## src/rtl/nibble_parity_rx_if.sv

```systemverilog
// nibble_parity_rx_if
//   Bundles the serial line and the deframed nibble outputs of nibble_parity_rx.
//   slave  : the receiver (samples in, drives the result signals)
//   master : the line driver / downstream consumer
// Signals:
//   in         serial line, idles high
//   nibble     last well-framed data {a,b,c,d}
//   par        ^nibble
//   done       one-cycle pulse per well-framed frame
//   par_err    parity mismatch flag, valid with done, held until next load
//   frame_err  one-cycle pulse on a low stop bit
//   err_count  saturating count of parity and framing errors
interface nibble_parity_rx_if #(
    parameter int ERR_W = 8
);
    logic             in;
    logic [3:0]       nibble;
    logic             par;
    logic             done;
    logic             par_err;
    logic             frame_err;
    logic [ERR_W-1:0] err_count;

    modport slave (
        input  in,
        output nibble, par, done, par_err, frame_err, err_count
    );

    modport master (
        output in,
        input  nibble, par, done, par_err, frame_err, err_count
    );
endinterface

```

## src/rtl/nibble_parity_rx.sv

```systemverilog
// nibble_parity_rx
//   Deframes a one-bit line (start 0, a, b, c, d, parity, stop 1) into a
//   4-bit nibble and checks it against the transmitted even-XOR parity bit.
// Ports:
//   clk    rising-edge clock, line sampled once per cycle
//   reset  synchronous, active-high
//   bus    nibble_parity_rx_if.slave (in, nibble, par, done, par_err,
//          frame_err, err_count)
module nibble_parity_rx #(
    parameter int ERR_W = 8
) (
    input  logic                clk,
    input  logic                reset,
    nibble_parity_rx_if.slave   bus
);
    typedef enum logic [3:0] {
        IDLE, D0, D1, D2, D3, PAR, STOP, DONE, WAIT
    } state_t;

    state_t           state_q, state_d;
    logic [3:0]       shift_q;
    logic             rx_par_q;
    logic [3:0]       nib_q;
    logic             par_err_q;
    logic             done_q;
    logic             frame_err_q;
    logic [ERR_W-1:0] err_q;

    logic             shift_en;
    logic             load;
    logic             ferr_set;
    logic             new_par_err;

    always_comb begin
        state_d  = state_q;
        shift_en = 1'b0;
        load     = 1'b0;
        ferr_set = 1'b0;
        case (state_q)
            IDLE: if (!bus.in) state_d = D0;
            D0:   begin shift_en = 1'b1; state_d = D1;  end
            D1:   begin shift_en = 1'b1; state_d = D2;  end
            D2:   begin shift_en = 1'b1; state_d = D3;  end
            D3:   begin shift_en = 1'b1; state_d = PAR; end
            PAR:  state_d = STOP;
            STOP: begin
                if (bus.in) begin
                    load    = 1'b1;
                    state_d = DONE;
                end else begin
                    ferr_set = 1'b1;
                    state_d  = WAIT;
                end
            end
            // A low line in DONE is the next frame's start bit.
            DONE: state_d = bus.in ? IDLE : D0;
            // Line stuck low after a bad stop bit is not a start bit.
            WAIT: if (bus.in) state_d = IDLE;
            default: state_d = IDLE;
        endcase
    end

    assign new_par_err = rx_par_q ^ (^shift_q);

    always_ff @(posedge clk) begin
        if (reset) begin
            state_q     <= IDLE;
            shift_q     <= '0;
            rx_par_q    <= 1'b0;
            nib_q       <= '0;
            par_err_q   <= 1'b0;
            done_q      <= 1'b0;
            frame_err_q <= 1'b0;
            err_q       <= '0;
        end else begin
            state_q     <= state_d;
            done_q      <= load;
            frame_err_q <= ferr_set;
            // First data bit ends up in shift_q[3] after four shifts.
            if (shift_en)       shift_q  <= {shift_q[2:0], bus.in};
            if (state_q == PAR) rx_par_q <= bus.in;
            if (load) begin
                nib_q     <= shift_q;
                par_err_q <= new_par_err;
            end
            // Count updates on the same edge that raises done/frame_err.
            if (((load && new_par_err) || ferr_set) && (err_q != '1))
                err_q <= err_q + ERR_W'(1);
        end
    end

    assign bus.nibble    = nib_q;
    assign bus.par       = ^nib_q;
    assign bus.done      = done_q;
    assign bus.par_err   = par_err_q;
    assign bus.frame_err = frame_err_q;
    assign bus.err_count = err_q;
endmodule
```

## src/flat_wrapper.sv

```systemverilog
// flat-port wrapper written by rule: the top's interface ports become plain ports
module nibble_parity_rx_flat 
#(
    parameter int ERR_W = 8
)
  (clk, reset, bus_in, bus_nibble, bus_par, bus_done, bus_par_err, bus_frame_err, bus_err_count);
  nibble_parity_rx_if #(.ERR_W(ERR_W)) bus_i ();
  input  logic clk;
  input  logic reset;
  input wire logic [$bits(bus_i.in)-1:0] bus_in;
  output wire logic [$bits(bus_i.nibble)-1:0] bus_nibble;
  output wire logic [$bits(bus_i.par)-1:0] bus_par;
  output wire logic [$bits(bus_i.done)-1:0] bus_done;
  output wire logic [$bits(bus_i.par_err)-1:0] bus_par_err;
  output wire logic [$bits(bus_i.frame_err)-1:0] bus_frame_err;
  output wire logic [$bits(bus_i.err_count)-1:0] bus_err_count;
  assign bus_i.in = bus_in;
  assign bus_nibble = bus_i.nibble;
  assign bus_par = bus_i.par;
  assign bus_done = bus_i.done;
  assign bus_par_err = bus_i.par_err;
  assign bus_frame_err = bus_i.frame_err;
  assign bus_err_count = bus_i.err_count;
  nibble_parity_rx #(.ERR_W(ERR_W)) u_core (.clk(clk), .reset(reset), .bus(bus_i));
endmodule
```

## config.mk

```make
export PLATFORM = asap7
export DESIGN_NAME = nibble_parity_rx_flat
export DESIGN_NICKNAME = d
export VERILOG_FILES = /design/src/rtl/nibble_parity_rx_if.sv /design/src/rtl/nibble_parity_rx.sv /design/src/flat_wrapper.sv
export SDC_FILE = /design/constraint.sdc
export NUM_CORES = 1
export LEC_CHECK = 0
export BUFFER_PORTS_ARGS = -buffer_cell BUFx2_ASAP7_75t_R
export CORE_MARGIN = 1
export CORE_UTILIZATION = 45
export CORNER = BC
export CTS_BUF_LIST = BUFx4_ASAP7_75t_R
export DETAILED_ROUTE_END_ITERATION = 8
export PLACE_DENSITY_LB_ADDON = 0.05
export SLEW_MARGIN = 20
export SYNTH_ARGS = -nofsm -noshare
export SYNTH_HDL_FRONTEND = slang
export SYNTH_SLANG_ARGS = --single-unit
```

## constraint.sdc

```tcl
# times in ps, capacitances in fF
create_clock -name clk -period 240 [get_ports clk]
set_clock_uncertainty 15 [all_clocks]
set_input_delay 12 -clock clk [delete_from_list [all_inputs] [get_ports clk]]
set_output_delay 12 -clock clk [all_outputs]
set_load 2 [all_outputs]
```

==> results.py, run 1 <==
metrics = {
    "outcome": {
        "status": "complete, no violations",
    },
    "pwr": {
        "p_leak_nw": 13.5,
        "ir_worst_vdd_mv": 4.85,
        "total_power_mw": 0.310,
        "p_per_area_mw_per_mm2": 15000,
    },
    "timing": {
        "finalMaxSlewViolations": 0,
        "setup_viol": 0,
        "max_freq_ghz": 4.49,
        "finalCriticalPeriod_ps": 223,
        "relSlewSlack": 0.719,
        "period_share": 0.929,
        "fin_tns_setup_ps": 0,
        "rsz0062_at_grt": "false",
        "hold_viol_final": 0,
        "whs_ps": 5.57,
        "worst_pin_slew_ps": 89.8,
    },
    "logic_synthesis": {
        "synth.top_cell.area_share": 0.402,
        "synth_most_common_cell": "DFFHQNx1",
        "synthArstFlopShare": 0,
        "postSynthNetCount": 139,
        "syn_avg_cell_area_sq_um": 0.128,
        "ys_ff_latch": 24,
        "netlist_instances": 136,
        "synth_area_leaders": "DFFHQNx1 (40%), OA211x2 (8.7%), NAND2x1 (7.0%)",
        "synth_fa_ha_area_frac": 0,
        "seq_area_frac_synth": 0.402,
        "synth_compound_area_frac": 0.167,
        "synth_area_sq_um": 17.4,
        "synth_common_cells": "DFFHQNx1 (24), INVx1 (22), NAND2x1 (14)",
        "synth_area_leader_cell": "DFFHQNx1",
        "synth-simple-area-share": 0.245,
        "synth_comb_area_leader": "simple AND/OR/NAND/NOR gates",
        "synthXorXnorAreaFrac": 0.0946,
        "synthDistinctLibCells": 27,
        "ys_warn_count": 1,
        "ys.flop_type": "DFFHQNx1",
    },
    "grt": {
        "grt_pass1_vias": 1144,
        "grt_max_degree": 22,
        "overflow": 0,
        "grt_pass1_wl_microns": 471,
        "track_usage": 0.0536,
    },
    "floorplanning": {
        "die_y_microns": 8.22,
        "core_sq_um": 36.6,
        "start_util": 0.476,
        "fp.dieW_microns": 8.22,
        "ios": 19,
        "rows": 22,
        "die_area_sq_um": 67.6,
    },
    "final_layout": {
        "diodes": 0,
        "fin_nets": 167,
        "area_growth_pct": 18.4,
        "final_layout_size_suffix_gt1_frac": 0.401,
    },
    "routing": {
        "drtIter0Drc": 9,
        "wire_per_inst_microns": 1.31,
        "drc": 0,
        "vias_per_cell": 5.68,
        "drt_wl_total_microns": 270,
        "drtPass1Iterations": 2,
        "vias": 1170,
        "drtAntennaViolNets": 0,
    },
    "setup_path": {
        "critical_path.most_common_cell": "XNOR2x1",
        "worstPathMaxFanout": 6,
        "arrival_ps": 241,
        "cpMaxStageDelayCell": "DFFHQNx1",
        "cp-end-kind": "flop",
        "worstPathRequired_ps": 258,
        "max_stage_delay_ps": 51,
        "cp-start-kind": "flop",
        "path_class": "reg2reg",
        "reg2reg_slack_ps": 17,
        "crit_chain": "XNOR2x2 -> XNOR2x1 -> XNOR2x1 -> AO21x1 -> OR3x1 -> AOI21x1 -> BUFx2",
    },
    "flow_run": {
        "drv_cap": 0,
    },
    "cts": {
        "clk_latency_ps": 39,
        "cts_tree": "built",
        "clockRootBuffer": "BUFx4",
        "cts-htree-levels": 1,
        "path_clk_slew_ps": 18,
        "cts_buffers": 3,
        "cts.path.max_buffers": 2,
        "cts.sinks": 24,
        "cts_setup_buffers": 0,
    },
    "placement": {
        "place_congestion": 0.476,
        "io_buffers": 18,
        "post-dp-hpwl_microns": 203,
    },
    "hold_path": {
        "hp-class": "in2reg",
    },
}
-- cells in the final DEF, fill, tap and decap left out --
cell type	synthesis	final
INVx2	1	1
NAND2x1	14	14
OR3x1	4	4
BUFx2	3	24
OA211x2	13	13
OR2x2	1	1
OAI21x1	4	4
AO21x1	8	8
AO21x2	1	1
AND5x1	1	1
AOI21x1	1	1
BUFx4	0	3
AND3x1	8	8
XOR2x2	1	1
DFFHQNx1	24	24
NOR2x1	2	2
AND3x2	2	2
OR4x1	5	5
OR4x2	2	2
INVx1	22	22
XNOR2x1	3	3
AND2x2	5	5
XNOR2x2	6	6
OR5x1	1	1
BUFx3	0	4
AND4x2	1	1
INVx4	1	1
-- repair_timing --
action | in CTS | in global routing
hold buffers | 6 | 0
gates resized for setup | 0 | 0
endpoints found under the hold margin | 7 | 0
-- cell type report --
type	instances	area, sq um
fillers	216	16.0
multi-input cells	83	8.82
flip-flops and latches	24	7.00
repair buffers	28	2.10
well taps	44	1.28
inverters	24	1.11
clock buffers	3	0.306
-- cell families (layout without fill, tap and decap cells) --
kind of cell | after synthesis | count (layout)
DFF | 24 | 24
xor gates and xnor gates | 10 | 10
AOI/OAI and AO/OA | 27 | 27
buffers and inverters | 29 | 55
and+or+nand+nor | 46 | 46
-- final timing paths --
path	startpoint	end	cells past startpoint
setup reg to reg	u_core.shift_q[1]	u_core.bus.err_count[7]	7
hold reg to reg	u_core.bus.err_count[2]	u_core.bus.err_count[2]	2
hold / removal	bus_in	u_core.state_q[0]	4
setup / recovery	u_core.shift_q[1]	u_core.bus.err_count[7]	7
-- power by group --
part	internal (mW)	total [mW]	switching, mW
logic	0.0331	0.0660	0.0329
clock network	0.0303	0.0734	0.0431
registers	0.161	0.171	0.00930
-- state kept, by name (all words and copies together) (netlist names) --
register / count
u_core.bus.nibble: 4
u_core.bus.par_err: 1
u_core.shift_q: 4
u_core.state_q: 4
u_core.bus.err_count: 8
u_core.bus.done: 1
u_core.bus.frame_err: 1
u_core.rx_par_q: 1
-- critical path, delay by kind of cell (launching register included) --
family	cells	cell delay [ps]
buffers and inverters	1	14
xor gates and xnor gates	3	72
DFF	1	51
and+or+nand+nor	1	25
AOI/OAI and AO/OA	2	38
-- per-stage QoR --
stage,util,setup slack (ps),cell area (sq um),cells
floorplan,-,25.6,17.4,136
global placement,0.543,31.4,19.9,197
detailed placement,0.543,26.9,19.9,197
CTS,0.564,19.5,20.6,206
global route,0.564,9.94,20.6,206
finish,0.564,17.1,20.6,206
-- layer usage --
| layer | wire (microns) | up-vias | track usage |
|---|---|---|---|
| M1 | - | 503 | - |
| M2 | 113 | 604 | 0.122 |
| M3 | 129 | 49 | 0.103 |
| M4 | 17 | 14 | 0.0147 |
| M5 | 10 | 0 | 0.0232 |
| M6 | 0 | 0 | 0 |
| M7 | 0 | - | 0 |
Power figures use the tool's default switching activity.
==> inputs of run 2 (changes only) <==
- SETUP_SLACK_MARGIN: unset -> 40.0
==> run 2 against run 1 <==
Effect of this change: first-iteration DRC count increased by 140%; die area unchanged; global-route usage rose by 0.27 points; register-to-register slack better by 24 ps; design area rose by 3.5%; via count is 5.6% higher.
==> results.py, run 2 (synthesized netlist as in run 1, its figures left out) <==
metrics = {
    "setup_path": {
        "worstPathRequired_ps": 260,
        "cp-end-kind": "flop",
        "arrival_ps": 219,
        "cp-start-kind": "flop",
        "path_class": "reg2reg",
        "worstPathMaxFanout": 5,
    },
    "routing": {
        "wl_m3_microns": 137,
        "vias": 1236,
        "drc": 0,
        "dr_wl_m4_microns": 20,
        "vias_per_cell": 5.78,
        "drt_wl_total_microns": 292,
        "wl_m2_microns": 127,
        "wire_per_inst_microns": 1.36,
        "drtIter0Drc": 22,
        "drtPass1Iterations": 3,
        "drtAntennaViolNets": 0,
    },
    "cts": {
        "path_clk_slew_ps": 20,
        "cts_tree": "built",
        "cts.sinks": 24,
        "clk_latency_ps": 40,
        "cts_buffers": 3,
        "clockRootBuffer": "BUFx4",
        "cts.path.max_buffers": 2,
        "cts-htree-levels": 1,
    },
    "pwr": {
        "ir_worst_vdd_mv": 4.78,
        "switchingPower_mw": 0.0930,
        "combPwrFrac": 0.247,
        "intPower_mw": 0.236,
        "p_clk_frac": 0.241,
        "total_power_mw": 0.329,
        "p_seq_frac": 0.512,
        "p_sw_frac": 0.282,
        "p_leak_nw": 14.5,
        "p_per_area_mw_per_mm2": 15400,
    },
    "grt": {
        "grt_pass1_wl_microns": 494,
        "track_usage": 0.0563,
        "overflow": 0,
        "grt_max_degree": 22,
        "grt_pass1_vias": 1111,
    },
    "timing": {
        "whs_ps": 3.39,
        "finalMaxSlewViolations": 0,
        "period_share": 0.829,
        "max_freq_ghz": 5.03,
        "fin_tns_setup_ps": 0,
        "finalCriticalPeriod_ps": 199,
        "setup_ws_ps": 41.0,
        "rsz0062_at_grt": "true",
        "setup_viol": 0,
        "worst_pin_slew_ps": 94.4,
        "relSlewSlack": 0.705,
        "hold_viol_final": 0,
    },
    "floorplanning": {
        "fp.dieW_microns": 8.22,
        "core_sq_um": 36.6,
        "rows": 22,
        "ios": 19,
        "die_y_microns": 8.22,
        "die_area_sq_um": 67.6,
        "start_util": 0.476,
    },
    "final_layout": {
        "final_common_cell": "BUFx2",
        "final_cell_mix": "BUFx2 (24), INVx1 (22), DFFHQNx1 (22)",
        "fin_nets": 174,
        "final_cell_area_sq_um": 21.3,
        "final_layout_size_suffix_gt1_frac": 0.447,
        "largest_register_ffs": 8,
        "diodes": 0,
        "area_growth_pct": 22.6,
    },
    "placement": {
        "io_buffers": 18,
        "place_area_sq_um": 19.8,
        "dp_slack_ps": 25.7,
        "place_congestion": 0.476,
        "post-dp-hpwl_microns": 202,
    },
    "hold_path": {
        "hp-class": "in2reg",
    },
    "outcome": {
        "status": "complete, no violations",
    },
    "flow_run": {
        "drv_cap": 0,
    },
}
run 2: cell types whose count changed in the layout (fill, tap and decap cells not counted):
| cell | previous run | this run |
|---|---|---|
| AO21x2 | 1 | 2 |
| AO21x1 | 8 | 7 |
| DFFHQNx1 | 24 | 22 |
| BUFx3 | 4 | 11 |
| INVx3 | 0 | 1 |
| DFFHQNx2 | 0 | 2 |
run 2: stage by stage:
step | util | instances
6_report | 0.584 | 214
5_1_grt | 0.584 | 214
4_1_cts | 0.578 | 212
3_5_place_dp | 0.541 | 196
3_3_place_gp | 0.541 | 196
2_1_floorplan | - | 136
run 2: path summary, 6_finish.rpt:
| path | from | endpoint | cells after the start | slack, ps |
|---|---|---|---|---|
| max | u_core.state_q[0] | u_core.bus.err_count[4] | 6 | 41 |
| min | bus_in | u_core.bus.frame_err | 5 | 3 |
| min reg2reg | u_core.bus.err_count[7] | u_core.bus.err_count[7] | 1 | 25 |
| max reg2reg | u_core.state_q[0] | u_core.bus.err_count[4] | 6 | 41 |
run 2: per-layer routing:
metal / share of wire / vias up / track usage
M6: 0 / 0 / 0
M3: 0.47 / 49 / 0.107
M1: - / 517 / -
M2: 0.43 / 658 / 0.134
M4: 0.068 / 12 / 0.0172
M7: 0 / - / 0
M5: 0.024 / 0 / 0.0174
run 2: power groups by stage:
stage	sequential, mW	combinational [mW]	clock [mW]
2_1_floorplan	0.176	0.0580	0
3_3_place_gp	0.178	0.0618	0
3_5_place_dp	0.178	0.0622	0
4_1_cts	0.168	0.0745	0.0806
5_1_grt	0.169	0.0850	0.0833
6_report	0.169	0.0815	0.0792
run 2: critical path, cell delays in order, from the launching register on:
cell and delay, ps:
DFFHQNx2 47, INVx3 10, OR4x1 36, OR5x1 30
AO21x2 23, OAI21x1 10, AND3x2 21
run 2: final cells by class:
cell class | instances | area (sq um)
clock buffers | 3 | 0.306
clock inverters | 1 | 0.0583
multi-input cells | 83 | 8.84
repair buffers | 35 | 2.71
inverters | 24 | 1.12
well taps | 44 | 1.28
fillers | 223 | 15.2
flip-flops and latches | 24 | 7.03
run 2: what timing repair did:
item | 4_1_cts | 5_1_grt
setup endpoints to repair | 7 | 8
hold buffers | 6 | 0
pin swaps | 0 | 1
endpoints found under the hold margin | 7 | 0
gates cloned | 0 | 0
setup buffers | 6 | 2
gates resized for setup | 1 | 2
